[src/rtl/hazard_forward_unit_if.sv]
// Pipeline-side bundle between the ID/EXE/MEM/WB stages and the hazard/forwarding unit.
interface hazard_forward_unit_if #(
  parameter int unsigned REG_AW = 4,
  parameter int unsigned MC_CW  = 4,
  parameter int unsigned CNT_W  = 16
);
  // ID stage
  logic              id_valid;
  logic [REG_AW-1:0] src1;
  logic [REG_AW-1:0] src2;
  logic              two_src;
  logic              id_mc_start;
  logic              flush;
  // Downstream destinations
  logic [REG_AW-1:0] exe_dest;
  logic              exe_wb_en;
  logic              exe_mem_r_en;
  logic [REG_AW-1:0] mem_dest;
  logic              mem_wb_en;
  logic [REG_AW-1:0] wb_dest;
  logic              wb_en;
  // Controls back to the pipeline
  logic              hazard;
  logic              mc_busy;
  logic              freeze;
  logic [1:0]        fwd_sel_a;
  logic [1:0]        fwd_sel_b;
  logic [MC_CW-1:0]  mc_count;
  logic [CNT_W-1:0]  stall_count;

  modport master (
    output id_valid, src1, src2, two_src, id_mc_start, flush,
    output exe_dest, exe_wb_en, exe_mem_r_en, mem_dest, mem_wb_en, wb_dest, wb_en,
    input  hazard, mc_busy, freeze, fwd_sel_a, fwd_sel_b, mc_count, stall_count
  );

  modport slave (
    input  id_valid, src1, src2, two_src, id_mc_start, flush,
    input  exe_dest, exe_wb_en, exe_mem_r_en, mem_dest, mem_wb_en, wb_dest, wb_en,
    output hazard, mc_busy, freeze, fwd_sel_a, fwd_sel_b, mc_count, stall_count
  );
endinterface

[src/rtl/hazard_forward_unit.sv]
// Hazard detection, EXE operand forwarding and multi-cycle freeze control for the 5-stage pipeline.
module hazard_forward_unit #(
  parameter int unsigned REG_AW    = 4,
  parameter int unsigned FWD_EN    = 1,
  parameter int unsigned MC_CYCLES = 8,
  parameter int unsigned MC_CW     = 4,
  parameter int unsigned CNT_W     = 16
) (
  input  logic                   clk,
  input  logic                   rst,
  hazard_forward_unit_if.slave   bus
);

  typedef enum logic [1:0] {
    IDLE = 2'd0,
    BUSY = 2'd1,
    DONE = 2'd2
  } mc_state_e;

  localparam logic [MC_CW-1:0] MC_LOAD = MC_CW'(MC_CYCLES - 1);
  localparam logic [CNT_W-1:0] CNT_MAX = {CNT_W{1'b1}};

  mc_state_e         state_q, state_d;
  logic [MC_CW-1:0]  mc_count_q, mc_count_d;
  logic [CNT_W-1:0]  stall_q, stall_d;
  logic              ex_valid_q, ex_valid_d;
  logic              ex_two_q, ex_two_d;
  logic [REG_AW-1:0] ex_src1_q, ex_src1_d;
  logic [REG_AW-1:0] ex_src2_q, ex_src2_d;

  logic              hit_exe_c, hit_mem_c, hazard_c;
  logic              mc_req_c, mc_busy_c, freeze_c;
  logic [1:0]        fwd_a_c, fwd_b_c;

  // RAW detection of the ID sources against the EXE and MEM destinations
  always_comb begin
    hit_exe_c = bus.exe_wb_en &&
                ((bus.src1 == bus.exe_dest) || (bus.two_src && (bus.src2 == bus.exe_dest)));
    hit_mem_c = bus.mem_wb_en &&
                ((bus.src1 == bus.mem_dest) || (bus.two_src && (bus.src2 == bus.mem_dest)));
    if (FWD_EN != 0) begin
      // With forwarding only a load still in EXE cannot supply its result in time
      hazard_c = bus.id_valid && bus.exe_mem_r_en && hit_exe_c;
    end else begin
      hazard_c = bus.id_valid && (hit_exe_c || hit_mem_c);
    end
  end

  // Multi-cycle next state; a pending data hazard delays the start, reset blocks it
  always_comb begin
    state_d    = state_q;
    mc_count_d = mc_count_q;
    mc_busy_c  = 1'b0;
    mc_req_c   = rst && bus.id_valid && bus.id_mc_start && !hazard_c && !bus.flush;
    case (state_q)
      IDLE: begin
        mc_busy_c = mc_req_c;
        if (mc_req_c) begin
          if (MC_CYCLES == 1) begin
            state_d = DONE;
          end else begin
            state_d    = BUSY;
            mc_count_d = MC_LOAD;
          end
        end
      end
      BUSY: begin
        mc_busy_c = 1'b1;
        if (bus.flush) begin
          state_d    = IDLE;
          mc_count_d = '0;
        end else if (mc_count_q == MC_CW'(1)) begin
          state_d    = DONE;
          mc_count_d = '0;
        end else begin
          mc_count_d = mc_count_q - MC_CW'(1);
        end
      end
      DONE: begin
        // One unfrozen cycle lets the op leave ID before a new start is considered
        state_d    = IDLE;
        mc_count_d = '0;
      end
      default: begin
        state_d    = IDLE;
        mc_count_d = '0;
      end
    endcase
  end

  assign freeze_c = hazard_c | mc_busy_c;

  // ID/EXE source shadow and saturating freeze counter
  always_comb begin
    ex_valid_d = 1'b0;
    ex_src1_d  = ex_src1_q;
    ex_src2_d  = ex_src2_q;
    ex_two_d   = ex_two_q;
    if (!(freeze_c || bus.flush)) begin
      ex_valid_d = bus.id_valid;
      ex_src1_d  = bus.src1;
      ex_src2_d  = bus.src2;
      ex_two_d   = bus.two_src;
    end
    stall_d = stall_q;
    if (freeze_c && (stall_q != CNT_MAX)) begin
      stall_d = stall_q + CNT_W'(1);
    end
  end

  // EXE operand selects; the younger MEM result wins over WB
  always_comb begin
    fwd_a_c = 2'b00;
    fwd_b_c = 2'b00;
    if ((FWD_EN != 0) && ex_valid_q) begin
      if (bus.mem_wb_en && (bus.mem_dest == ex_src1_q)) begin
        fwd_a_c = 2'b01;
      end else if (bus.wb_en && (bus.wb_dest == ex_src1_q)) begin
        fwd_a_c = 2'b10;
      end
      if (ex_two_q) begin
        if (bus.mem_wb_en && (bus.mem_dest == ex_src2_q)) begin
          fwd_b_c = 2'b01;
        end else if (bus.wb_en && (bus.wb_dest == ex_src2_q)) begin
          fwd_b_c = 2'b10;
        end
      end
    end
  end

  // Multi-cycle state register
  always_ff @(posedge clk or negedge rst) begin
    if (!rst) begin
      state_q    <= IDLE;
      mc_count_q <= '0;
    end else begin
      state_q    <= state_d;
      mc_count_q <= mc_count_d;
    end
  end

  // Shadow and counter registers
  always_ff @(posedge clk or negedge rst) begin
    if (!rst) begin
      ex_valid_q <= 1'b0;
      ex_src1_q  <= '0;
      ex_src2_q  <= '0;
      ex_two_q   <= 1'b0;
      stall_q    <= '0;
    end else begin
      ex_valid_q <= ex_valid_d;
      ex_src1_q  <= ex_src1_d;
      ex_src2_q  <= ex_src2_d;
      ex_two_q   <= ex_two_d;
      stall_q    <= stall_d;
    end
  end

  assign bus.hazard      = hazard_c;
  assign bus.mc_busy     = mc_busy_c;
  assign bus.freeze      = freeze_c;
  assign bus.fwd_sel_a   = fwd_a_c;
  assign bus.fwd_sel_b   = fwd_b_c;
  assign bus.mc_count    = mc_count_q;
  assign bus.stall_count = stall_q;

endmodule

[src/flat_wrapper.sv]
// flat-port wrapper written by rule: the top's interface ports become plain ports
module hazard_forward_unit_flat 
#(
  parameter int unsigned REG_AW    = 4,
  parameter int unsigned FWD_EN    = 1,
  parameter int unsigned MC_CYCLES = 8,
  parameter int unsigned MC_CW     = 4,
  parameter int unsigned CNT_W     = 16
)
  (clk, rst, bus_id_valid, bus_src1, bus_src2, bus_two_src, bus_id_mc_start, bus_flush, bus_exe_dest, bus_exe_wb_en, bus_exe_mem_r_en, bus_mem_dest, bus_mem_wb_en, bus_wb_dest, bus_wb_en, bus_hazard, bus_mc_busy, bus_freeze, bus_fwd_sel_a, bus_fwd_sel_b, bus_mc_count, bus_stall_count);
  hazard_forward_unit_if #(.REG_AW(REG_AW), .MC_CW(MC_CW), .CNT_W(CNT_W)) bus_i ();
  input  logic clk;
  input  logic rst;
  input wire logic [$bits(bus_i.id_valid)-1:0] bus_id_valid;
  input wire logic [$bits(bus_i.src1)-1:0] bus_src1;
  input wire logic [$bits(bus_i.src2)-1:0] bus_src2;
  input wire logic [$bits(bus_i.two_src)-1:0] bus_two_src;
  input wire logic [$bits(bus_i.id_mc_start)-1:0] bus_id_mc_start;
  input wire logic [$bits(bus_i.flush)-1:0] bus_flush;
  input wire logic [$bits(bus_i.exe_dest)-1:0] bus_exe_dest;
  input wire logic [$bits(bus_i.exe_wb_en)-1:0] bus_exe_wb_en;
  input wire logic [$bits(bus_i.exe_mem_r_en)-1:0] bus_exe_mem_r_en;
  input wire logic [$bits(bus_i.mem_dest)-1:0] bus_mem_dest;
  input wire logic [$bits(bus_i.mem_wb_en)-1:0] bus_mem_wb_en;
  input wire logic [$bits(bus_i.wb_dest)-1:0] bus_wb_dest;
  input wire logic [$bits(bus_i.wb_en)-1:0] bus_wb_en;
  output wire logic [$bits(bus_i.hazard)-1:0] bus_hazard;
  output wire logic [$bits(bus_i.mc_busy)-1:0] bus_mc_busy;
  output wire logic [$bits(bus_i.freeze)-1:0] bus_freeze;
  output wire logic [$bits(bus_i.fwd_sel_a)-1:0] bus_fwd_sel_a;
  output wire logic [$bits(bus_i.fwd_sel_b)-1:0] bus_fwd_sel_b;
  output wire logic [$bits(bus_i.mc_count)-1:0] bus_mc_count;
  output wire logic [$bits(bus_i.stall_count)-1:0] bus_stall_count;
  assign bus_i.id_valid = bus_id_valid;
  assign bus_i.src1 = bus_src1;
  assign bus_i.src2 = bus_src2;
  assign bus_i.two_src = bus_two_src;
  assign bus_i.id_mc_start = bus_id_mc_start;
  assign bus_i.flush = bus_flush;
  assign bus_i.exe_dest = bus_exe_dest;
  assign bus_i.exe_wb_en = bus_exe_wb_en;
  assign bus_i.exe_mem_r_en = bus_exe_mem_r_en;
  assign bus_i.mem_dest = bus_mem_dest;
  assign bus_i.mem_wb_en = bus_mem_wb_en;
  assign bus_i.wb_dest = bus_wb_dest;
  assign bus_i.wb_en = bus_wb_en;
  assign bus_hazard = bus_i.hazard;
  assign bus_mc_busy = bus_i.mc_busy;
  assign bus_freeze = bus_i.freeze;
  assign bus_fwd_sel_a = bus_i.fwd_sel_a;
  assign bus_fwd_sel_b = bus_i.fwd_sel_b;
  assign bus_mc_count = bus_i.mc_count;
  assign bus_stall_count = bus_i.stall_count;
  hazard_forward_unit #(.REG_AW(REG_AW), .FWD_EN(FWD_EN), .MC_CYCLES(MC_CYCLES), .MC_CW(MC_CW), .CNT_W(CNT_W)) u_core (.clk(clk), .rst(rst), .bus(bus_i));
endmodule
[config.mk]
export PLATFORM = asap7
export DESIGN_NAME = hazard_forward_unit_flat
export DESIGN_NICKNAME = d
export VERILOG_FILES = /design/src/rtl/hazard_forward_unit_if.sv /design/src/rtl/hazard_forward_unit.sv /design/src/flat_wrapper.sv
export SDC_FILE = /design/constraint.sdc
export NUM_CORES = 1
export LEC_CHECK = 0
export ABC_AREA = 0
export BUFFER_PORTS_ARGS = -buffer_cell BUFx2_ASAP7_75t_R
export CORE_MARGIN = 1
export CORE_UTILIZATION = 30
export CORNER = BC
export DETAILED_ROUTE_END_ITERATION = 16
export GPL_ROUTABILITY_DRIVEN = 0
export GPL_TIMING_DRIVEN = 1
export PLACE_DENSITY = 0.59
export SLEW_MARGIN = 20
export SYNTH_ARGS = -nofsm -noshare
export SYNTH_HDL_FRONTEND = slang
export SYNTH_SLANG_ARGS = --single-unit
export TNS_END_PERCENT = 5
[constraint.sdc]
# times in ps, capacitances in fF
create_clock -name clk -period 280 [get_ports clk]
set_input_delay 42 -clock clk [delete_from_list [all_inputs] [get_ports clk]]
set_output_delay 42 -clock clk [all_outputs]
set_load 2 [all_outputs]
# [Yosys cells after proc, flatten, opt, wreduce, memory -nomap -nowiden]
# Index checks and enable logic that the tools add are counted.
[word_totals] ff_bits=32 inputBits=30 output_inout_bits=27
[classes] add_sub_neg=2 eq_ne=11 mux=17 n_bitwise=1 reduce_logical=19
[op_table] cell="equality test 4 bit" n=6
[op_table] cell="two-way mux 2 bit" n=10
[op_table] cell="adder 16 x 1 -> 16 bit (second input constant)" n=1
[op_table] cell="inequality test 16 bit (second input constant)" n=1
[op_table] cell="logical AND 1 bit" n=13
[op_table] cell="two-way mux 4 bit" n=3
[op_table] cell="one-hot mux 4 bit (2 select lines)" n=1
[op_table] cell="equality test 4 x 1 -> 1 bit (second input constant)" n=1
[op_table] cell="one-hot mux 2 bit (2 select lines)" n=1
[op_table] cell="subtractor 4 x 1 -> 4 bit (second input constant)" n=1
[op_table] cell="inequality test 3 x 2 -> 1 bit (second input constant)" n=1
[op_table] cell="equality test 2 x 1 -> 1 bit (second input constant)" n=1
[op_table] cell="zero test 1 bit" n=2
[op_table] cell="zero test 2 bit" n=1
[op_table] cell="logical OR 1 bit" n=2
[op_table] cell="inequality test 2 x 1 -> 1 bit (second input constant)" n=1
[op_table] cell="one-hot mux 1 bit (2 select lines)" n=1
[op_table] cell="AND reduction 2 bit" n=1
[op_table] cell="two-way mux 1 bit" n=1
[op_table] cell="bitwise OR 1 bit" n=1

# [Logic depth before layout (Yosys ltp)]
# Gate-level depths: netlist of run 1.
[depth] depth_word=12 depth_mapped=7 mapped_depth_nobuf=6

# [Worst setup path after synthesis of run 1]
# Ideal clock, no wire load.
[synth_timing] path_kind="reg-to-output" startpoint="register u_core.state_q[0]" endpoint="output port bus_freeze" t_arrival_ps=169.0 path_slack_ps=69.0 path_stages_with_launch=7 path_buffers=1 path_cell_list="DFFASRHQNx1 INVx1 AO31x2 AND2x2 BUFx2 NOR2x2 INVx1"
[synth_between] elab_chain_cells=3 elab_cells_between_ends=4
[synth_rtl] element="start, declared" line_no="hazard_forward_unit.sv:23" text="mc_state_e state_q, state_d;"
[synth_rtl] element="start signal, assigned" line_no="hazard_forward_unit.sv:137" text="state_q <= state_d;"
[synth_rtl] element="equality test 2 x 1 -> 1 bit / zero test 2 bit (equally long branches)" line_no="hazard_forward_unit.sv:55" text="case (state_q)"
[synth_rtl] element="one-hot mux 1 bit (2 select lines) *" line_no="hazard_forward_unit.sv:55"
[synth_rtl] element="bitwise OR 1 bit *" line_no="hazard_forward_unit.sv:91" text="assign freeze_c = hazard_c | mc_busy_c;"
[synth_rtl] element="end, declared" line_no="flat_wrapper.sv:29" text="output wire logic [$bits(bus_i.freeze)-1:0] bus_freeze;"
# Mark *: on every way between the ends. The rest lies on a longest branch, timed or not.

# [Worst setup path after layout of run 1]
# Same ends and word-level chain as after synthesis.

==> flow_summary.rst, run 1 <==
.. list-table::
   :header-rows: 1

   * - Metric
     - Value
   * - Status
     - finished, final reports clean
   * - Placeable Area
     - 102 sq um
   * - Number of unique standard cell types used by synthesis
     - 31
   * - Setup Skew
     - 3.19 ps
   * - Cell accounting for the most synthesized area
     - DFFASRHQNx1_ASAP7_75t_R
   * - Pwr/cell area
     - 19200 nW/um^2
   * - Worst endpoint data arrival time
     - 226 ps
   * - Share of Yosys cell area claimed by the top area cell type
     - 38.0%
   * - Avg Inst Size Synth
     - 0.142 sq um
   * - I/O pins
     - 57
   * - Portion of the post-synthesis area used by sequential elements
     - 38.0%
   * - Drt total wl
     - 697 microns
   * - Flop2flop setup slack
     - 58 ps
   * - Wire length of the first global-routing pass
     - 1130 microns
   * - Most used standard cell by instance count after synthesis
     - INVx1_ASAP7_75t_R
   * - Final ANT Viol Nets
     - 0
   * - Measured slew at the worst slew-check pin
     - 84.6 ps
   * - Total global-route track usage
     - 5.86%
   * - Clock root buffer
     - BUFx2_ASAP7_75t_R
   * - Worst setup EP type
     - output pin
   * - Maximum clock path buffer count
     - 2
   * - Setup repair after global routing missed its margin
     - false
   * - Static leakage
     - 0.0226 uW
   * - Post-route cell area
     - 39.9 sq um
   * - Critical path fanouts, max
     - 15
   * - Mapped cell area
     - 31.9 sq um
   * - Path class of the lowest-slack min-delay path
     - in2reg
   * - Clock-pin slew on the worst setup and hold paths
     - 25 ps
   * - Critical path capture point
     - bus_freeze
   * - Worst IR Drop VDD
     - 4540 uV
   * - Cell area after placement
     - 39.1 sq um
   * - CTS Sinks
     - 32
   * - Final Hold Fails
     - 0
   * - Worst Reg2Reg Path Length in Cells
     - 5
   * - Number of clock buffers inserted by TritonCTS
     - 5
   * - Number of rows in the core area
     - 37
   * - Number of gates given a new drive strength after cts
     - 0
   * - TritonCTS clock tree
     - built
   * - CTS H-tree lvls
     - 2
   * - Vias in the first global route
     - 2316
   * - Insertion delay to the later sink of the worst-skew pair
     - 38 ps
   * - Floorplan die height
     - 12.3 microns
   * - DR vias
     - 2345
   * - Number of setup buffers added after CTS
     - 0
   * - IO Port Bufs
     - 56
   * - Most frequent cells after synthesis
     - INVx1_ASAP7_75t_R, DFFASRHQNx1_ASAP7_75t_R, OR4x1_ASAP7_75t_R
   * - Post-synthesis instance total
     - 225
   * - Register cell area after layout
     - 12.1 sq um
   * - Quantity of hold-fixing buffers added after cts
     - 0
   * - Width of the die
     - 12.3 microns
   * - Post-detailed-route via-to-cell ratio
     - 6.01
   * - Required time of the worst setup path
     - 238 ps
   * - Layout Area Growth over Synthesis
     - 24.8%
   * - Fraction of the cycle the final worst path needs
     - 95.6%
   * - Overall die area
     - 152 sq um
   * - Filler cell count
     - 547
   * - Total negative setup slack
     - 0 ps
   * - Final critical-path required period
     - 268 ps
   * - Layout cell share with drive strength beyond 1
     - 42.4%
   * - Worst Setup SP
     - u_core.state_q[0]
   * - R2R Path End
     - u_core.bus.stall_count[5]
   * - Total global routing overflow
     - 0
   * - Initial core utilization
     - 31.2%
   * - Max-Cap Viols
     - 0
   * - Number of DRC markers in iteration 0
     - 61
   * - Worst Setup Start Kind
     - register
   * - Worst Setup Path Type
     - reg2out
   * - Fraction of synthesis flops using an asynchronous set or reset pin
     - 100%
   * - Final number of setup-violating endpoints
     - 0
   * - Final HPWL DP
     - 538 microns
   * - # diodes
     - 0
   * - Largest cells by area after synthesis
     - DFFASRHQNx1_ASAP7_75t_R, XNOR2x1_ASAP7_75t_R, XNOR2x2_ASAP7_75t_R, INVx1_ASAP7_75t_R, OA211x2_ASAP7_75t_R
   * - Yosys synthesis warning count
     - 1
   * - Detailed-route wire length per cell
     - 1.79 microns
   * - Main synth FF type
     - DFFASRHQNx1_ASAP7_75t_R
   * - Reg-to-Reg Start
     - u_core.bus.stall_count[1]
   * - Synthesized flop and latch total
     - 32
   * - Worst rel slew slack
     - 73.6%
   * - # DRC
     - 0
   * - Total area of multi-input combinational cells
     - 17.1 sq um
   * - Fmax
     - 3740 MHz
   * - Max-slew violations
     - 0
   * - Largest net degree at the start of global routing
     - 33
   * - Fin nets
     - 345
   * - First-pass iteration count of the detailed router
     - 4
[layer usage]
metal  up-vias  global-route usage, %  part of all wire, %  routed length [microns]
M2        1305                   13.7                   40                      281
M1         887                      -                    -                        -
M4          31                   2.83                   11                       78
M3         122                   10.2                   43                      301
M6           0                      0                    0                        0
M5           0                   2.41                  5.2                       36
M7           -                      0                    0                        0
[sequential cells by signal (all words and copies together) (netlist names)]
register                count
u_core.bus.mc_count         4
u_core.bus.stall_count     16
u_core.ex_src1_q            4
u_core.ex_src2_q            4
u_core.ex_two_q             1
u_core.ex_valid_q           1
u_core.state_q              2
[logic make-up (layout without fill, tap and decap cells)]
group           count (synthesis)  count (layout)  synth area share (%)
compound gates                 47              47                  17.3
other cells                     1              32                 0.137
buf+inv                        48             108                  8.26
simple gates                   65              65                  19.7
flops                          32              32                  38.0
xor+xnor                       32              32                  16.6
[layout by cell type (no fill, tap or decap), drive strengths merged, types with 4 or more instances in the layout]
cell type / instances
AND3: 6
DFFASRHQN: 32
NOR2: 12
OAI21: 6
XNOR2: 24
AND2: 8
AO21: 5
XOR2: 8
BUF: 66
OR3: 8
OA211: 14
OR4: 15
TIEHI: 32
OA21: 13
INV: 42
OR2: 4
[worst max-delay path, stage by stage (launching register included)]
cell and delay [ps]:
DFFASRHQNx1_ASAP7_75t_R 62, INVx1_ASAP7_75t_R 20, AO31x2_ASAP7_75t_R 23, AND2x2_ASAP7_75t_R 34, NOR2x2_ASAP7_75t_R 20, INVx1_ASAP7_75t_R 9
BUFx2_ASAP7_75t_R 16
[layout make-up]
type | instances | area share [%]
clock buffers | 7 | 1.68
clock inverters | 1 | 0.183
inverters | 41 | 4.79
multi-input cells | 144 | 42.9
flip-flops and latches | 32 | 30.4
well taps | 74 | 5.41
tie cells | 32 | 3.51
repair buffers | 59 | 11.0
[how the worst min path moves through the flow]
stage	cells past startpoint	endpoint	startpoint	slack, ps
floorplan	0	u_core.bus.mc_count[0]	rst	25
global placement	1	u_core.bus.stall_count[6]	u_core.bus.stall_count[6]	42
detailed placement	1	u_core.bus.stall_count[6]	u_core.bus.stall_count[6]	42
CTS	2	u_core.ex_valid_q	bus_id_valid	13
global route	2	u_core.ex_valid_q	bus_id_valid	12
finish	2	u_core.ex_valid_q	bus_id_valid	15
[power breakdown]
group	switching, uW	internal (uW)	total [uW]
Sequential	65.3	224	290
Combinational	155	202	358
Clock	63.5	54.5	118
Total	284	481	765
[metrics by stage]
stage | worst slack (ps) | total power (uW) | hold WS [ps] | std cells | util [%]
detailed placement | 42.6 | 652 | 42.5 | 382 | 38.2
global route | 4.53 | 796 | 11.9 | 390 | 38.9
finish | 12.4 | 765 | 14.9 | 390 | 38.9
CTS | 14.0 | 770 | 13.2 | 390 | 38.9
floorplan | 69.0 | 574 | 25.1 | 256 | -
global placement | 43.3 | 651 | 41.9 | 382 | 38.2
No activity file was read; power rests on OpenSTA's default activity.
==> run 2, diff against run 1 <==
- HOLD_SLACK_MARGIN: unset -> 15.0
==> run 2 against run 1 <==
Setup slack lost 0.20 ps. Clock skew is essentially flat. Register-to-register slack is essentially flat. Clock-buffer cell count did not move. First-iteration DRC count is 8.2% higher. Largest cell class unchanged. Largest power group unchanged.
==> flow_summary.rst, run 2 (synthesis gave the netlist of run 1 again) <==
.. list-table::
   :header-rows: 1

   * - Metric
     - Value
   * - Status
     - finished, final reports clean
   * - Fraction of M4 tracks used by global routing
     - 2.75%
   * - Top Usage Layer GRT
     - M2
   * - Final number of setup-violating endpoints
     - 0
   * - Most common cell after layout, fill and taps aside
     - BUFx2_ASAP7_75t_R
   * - Width of the die
     - 12.3 microns
   * - Number of clock buffers inserted by TritonCTS
     - 5
   * - Worst IR Drop VDD
     - 4540 uV
   * - Static leakage
     - 0.0227 uW
   * - Number of gates given a new drive strength after cts
     - 0
   * - Non-Filler Instances
     - 391
   * - Combinational share of power
     - 46.8%
   * - Leading cell types in the layout, fill and taps excluded
     - BUFx2_ASAP7_75t_R, INVx1_ASAP7_75t_R, DFFASRHQNx1_ASAP7_75t_R, TIEHIx1_ASAP7_75t_R, OR4x1_ASAP7_75t_R
   * - Fin nets
     - 346
   * - Worst endpoint data arrival time
     - 226 ps
   * - Floorplan die height
     - 12.3 microns
   * - Filler cell count
     - 548
   * - TritonCTS clock tree
     - built
   * - Register share of total power
     - 37.8%
   * - Internal power summed over all cells
     - 482 uW
   * - Final critical-path required period
     - 268 ps
   * - Clock-pin slew on the worst setup and hold paths
     - 24 ps
   * - Maximum clock path buffer count
     - 2
   * - R2R Path End
     - u_core.bus.stall_count[5]
   * - Final ANT Viol Nets
     - 0
   * - Layout Area Growth over Synthesis
     - 25.1%
   * - IO Port Bufs
     - 56
   * - Required time of the worst setup path
     - 238 ps
   * - # diodes
     - 0
   * - Fraction of the cycle the final worst path needs
     - 95.7%
   * - DR vias
     - 2355
   * - Final Hold Fails
     - 0
   * - Worst rel slew slack
     - 73.7%
   * - Detailed-route wire length per cell
     - 1.79 microns
   * - Final HPWL DP
     - 538 microns
   * - Number of DRC markers in iteration 0
     - 66
   * - Measured slew at the worst slew-check pin
     - 84.2 ps
   * - Overall die area
     - 152 sq um
   * - Setup repair after global routing missed its margin
     - false
   * - Worst Reg2Reg Path Length in Cells
     - 5
   * - GR Util M2
     - 13.7%
   * - Path class of the lowest-slack min-delay path
     - in2async
   * - Net Sw Frac
     - 37.1%
   * - Post-detailed-route via-to-cell ratio
     - 6.02
   * - CTS H-tree lvls
     - 2
   * - # DRC
     - 0
   * - Setup Skew
     - 3.21 ps
   * - Number of flip-flops under the largest register name
     - 16
   * - Initial core utilization
     - 31.2%
   * - Pwr/cell area
     - 19200 nW/um^2
   * - Fmax
     - 3730 MHz
   * - Total global-route track usage
     - 5.86%
   * - Total negative setup slack
     - 0 ps
   * - I/O pins
     - 57
   * - Wire length of the first global-routing pass
     - 1130 microns
   * - Reg-to-Reg Start
     - u_core.bus.stall_count[1]
   * - Insertion delay to the later sink of the worst-skew pair
     - 38 ps
   * - Total global routing overflow
     - 0
   * - Placeable Area
     - 102 sq um
   * - Number of rows in the core area
     - 37
   * - Critical path fanouts, max
     - 15
   * - Worst hold slack
     - 21.3 ps
   * - Share of total power in the clock network
     - 15.4%
   * - Largest net degree at the start of global routing
     - 33
   * - Max-slew violations
     - 0
   * - First-pass iteration count of the detailed router
     - 4
   * - GRT M3 Usage
     - 10.2%
   * - Vias in the first global route
     - 2319
   * - Clock root buffer
     - BUFx2_ASAP7_75t_R
   * - Max-Cap Viols
     - 0
   * - Net switching power
     - 284 uW
   * - Drt total wl
     - 699 microns
   * - Worst Setup Path Type
     - reg2out
   * - Layout cell share with drive strength beyond 1
     - 42.6%
   * - Flop2flop setup slack
     - 57 ps
   * - Cell Count Post-Placement
     - 382
   * - CTS Sinks
     - 32
   * - Worst Setup Start Kind
     - register
   * - Worst setup EP type
     - output pin
[run 2: changes by cell type in the layout (fill, tap and decap cells not counted)]
cell / previous run / this run
BUFx2_ASAP7_75t_R: 62 / 63
[run 2: stage by stage]
| step | total power, uW | cell area (sq um) | worst slack, ps | util (%) |
|---|---|---|---|---|
| floorplan | 574 | 33.3 | 69.0 | - |
| global placement | 651 | 39.1 | 43.3 | 38.2 |
| detailed placement | 652 | 39.1 | 42.6 | 38.2 |
| CTS | 770 | 39.9 | 14.0 | 39.0 |
| global route | 797 | 39.9 | 4.53 | 39.0 |
| finish | 766 | 39.9 | 12.2 | 39.0 |
[run 2: how the worst max path moves through the flow]
| stage | end | start | slack, ps | depth (start not counted) |
|---|---|---|---|---|
| 2_1_floorplan | bus_freeze | u_core.state_q[0] | 69 | 6 |
| 3_3_place_gp | bus_freeze | bus_exe_dest[0] | 43 | 8 |
| 3_5_place_dp | bus_freeze | bus_exe_dest[1] | 43 | 8 |
| 4_1_cts | bus_freeze | u_core.state_q[0] | 14 | 6 |
| 5_1_grt | bus_freeze | u_core.state_q[0] | 5 | 6 |
| 6_report | bus_freeze | u_core.state_q[0] | 12 | 6 |
[run 2: routing by layer]
metal	vias to the layer above	wire [microns]
M4	31	77
M7	-	0
M2	1311	282
M6	0	0
M3	124	303
M5	0	36
M1	889	-
[run 2: power by group through the flow]
stage,Combinational [uW],Clock (uW),Sequential [uW]
6_report,358,118,290
4_1_cts,360,121,290
2_1_floorplan,288,0,286
3_5_place_dp,357,0,295
5_1_grt,376,126,294
3_3_place_gp,357,0,295
[run 2: layout make-up]
| class | count | area, sq um | share of cell area (%) |
|---|---|---|---|
| clock buffer | 7 | 0.671 | 1.68 |
| clock inverter | 1 | 0.0729 | 0.183 |
| inverter | 41 | 1.91 | 4.78 |
| multi-input combinational | 144 | 17.1 | 42.9 |
| sequential | 32 | 12.1 | 30.4 |
| tap | 74 | 2.16 | 5.40 |
| tie | 32 | 1.40 | 3.50 |
| timing repair buffer | 60 | 4.48 | 11.2 |
[run 2: timing repair]
item | CTS | global route
hold buffers | 1 | 0
endpoints found under the hold margin | 1 | 0
setup buffers | 0 | 0
[run 2: critical path: stages (launching register included)]
cell,delay (ps)
DFFASRHQNx1_ASAP7_75t_R,62
INVx1_ASAP7_75t_R,20
AO31x2_ASAP7_75t_R,23
AND2x2_ASAP7_75t_R,33
NOR2x2_ASAP7_75t_R,20
INVx1_ASAP7_75t_R,9
BUFx2_ASAP7_75t_R,16
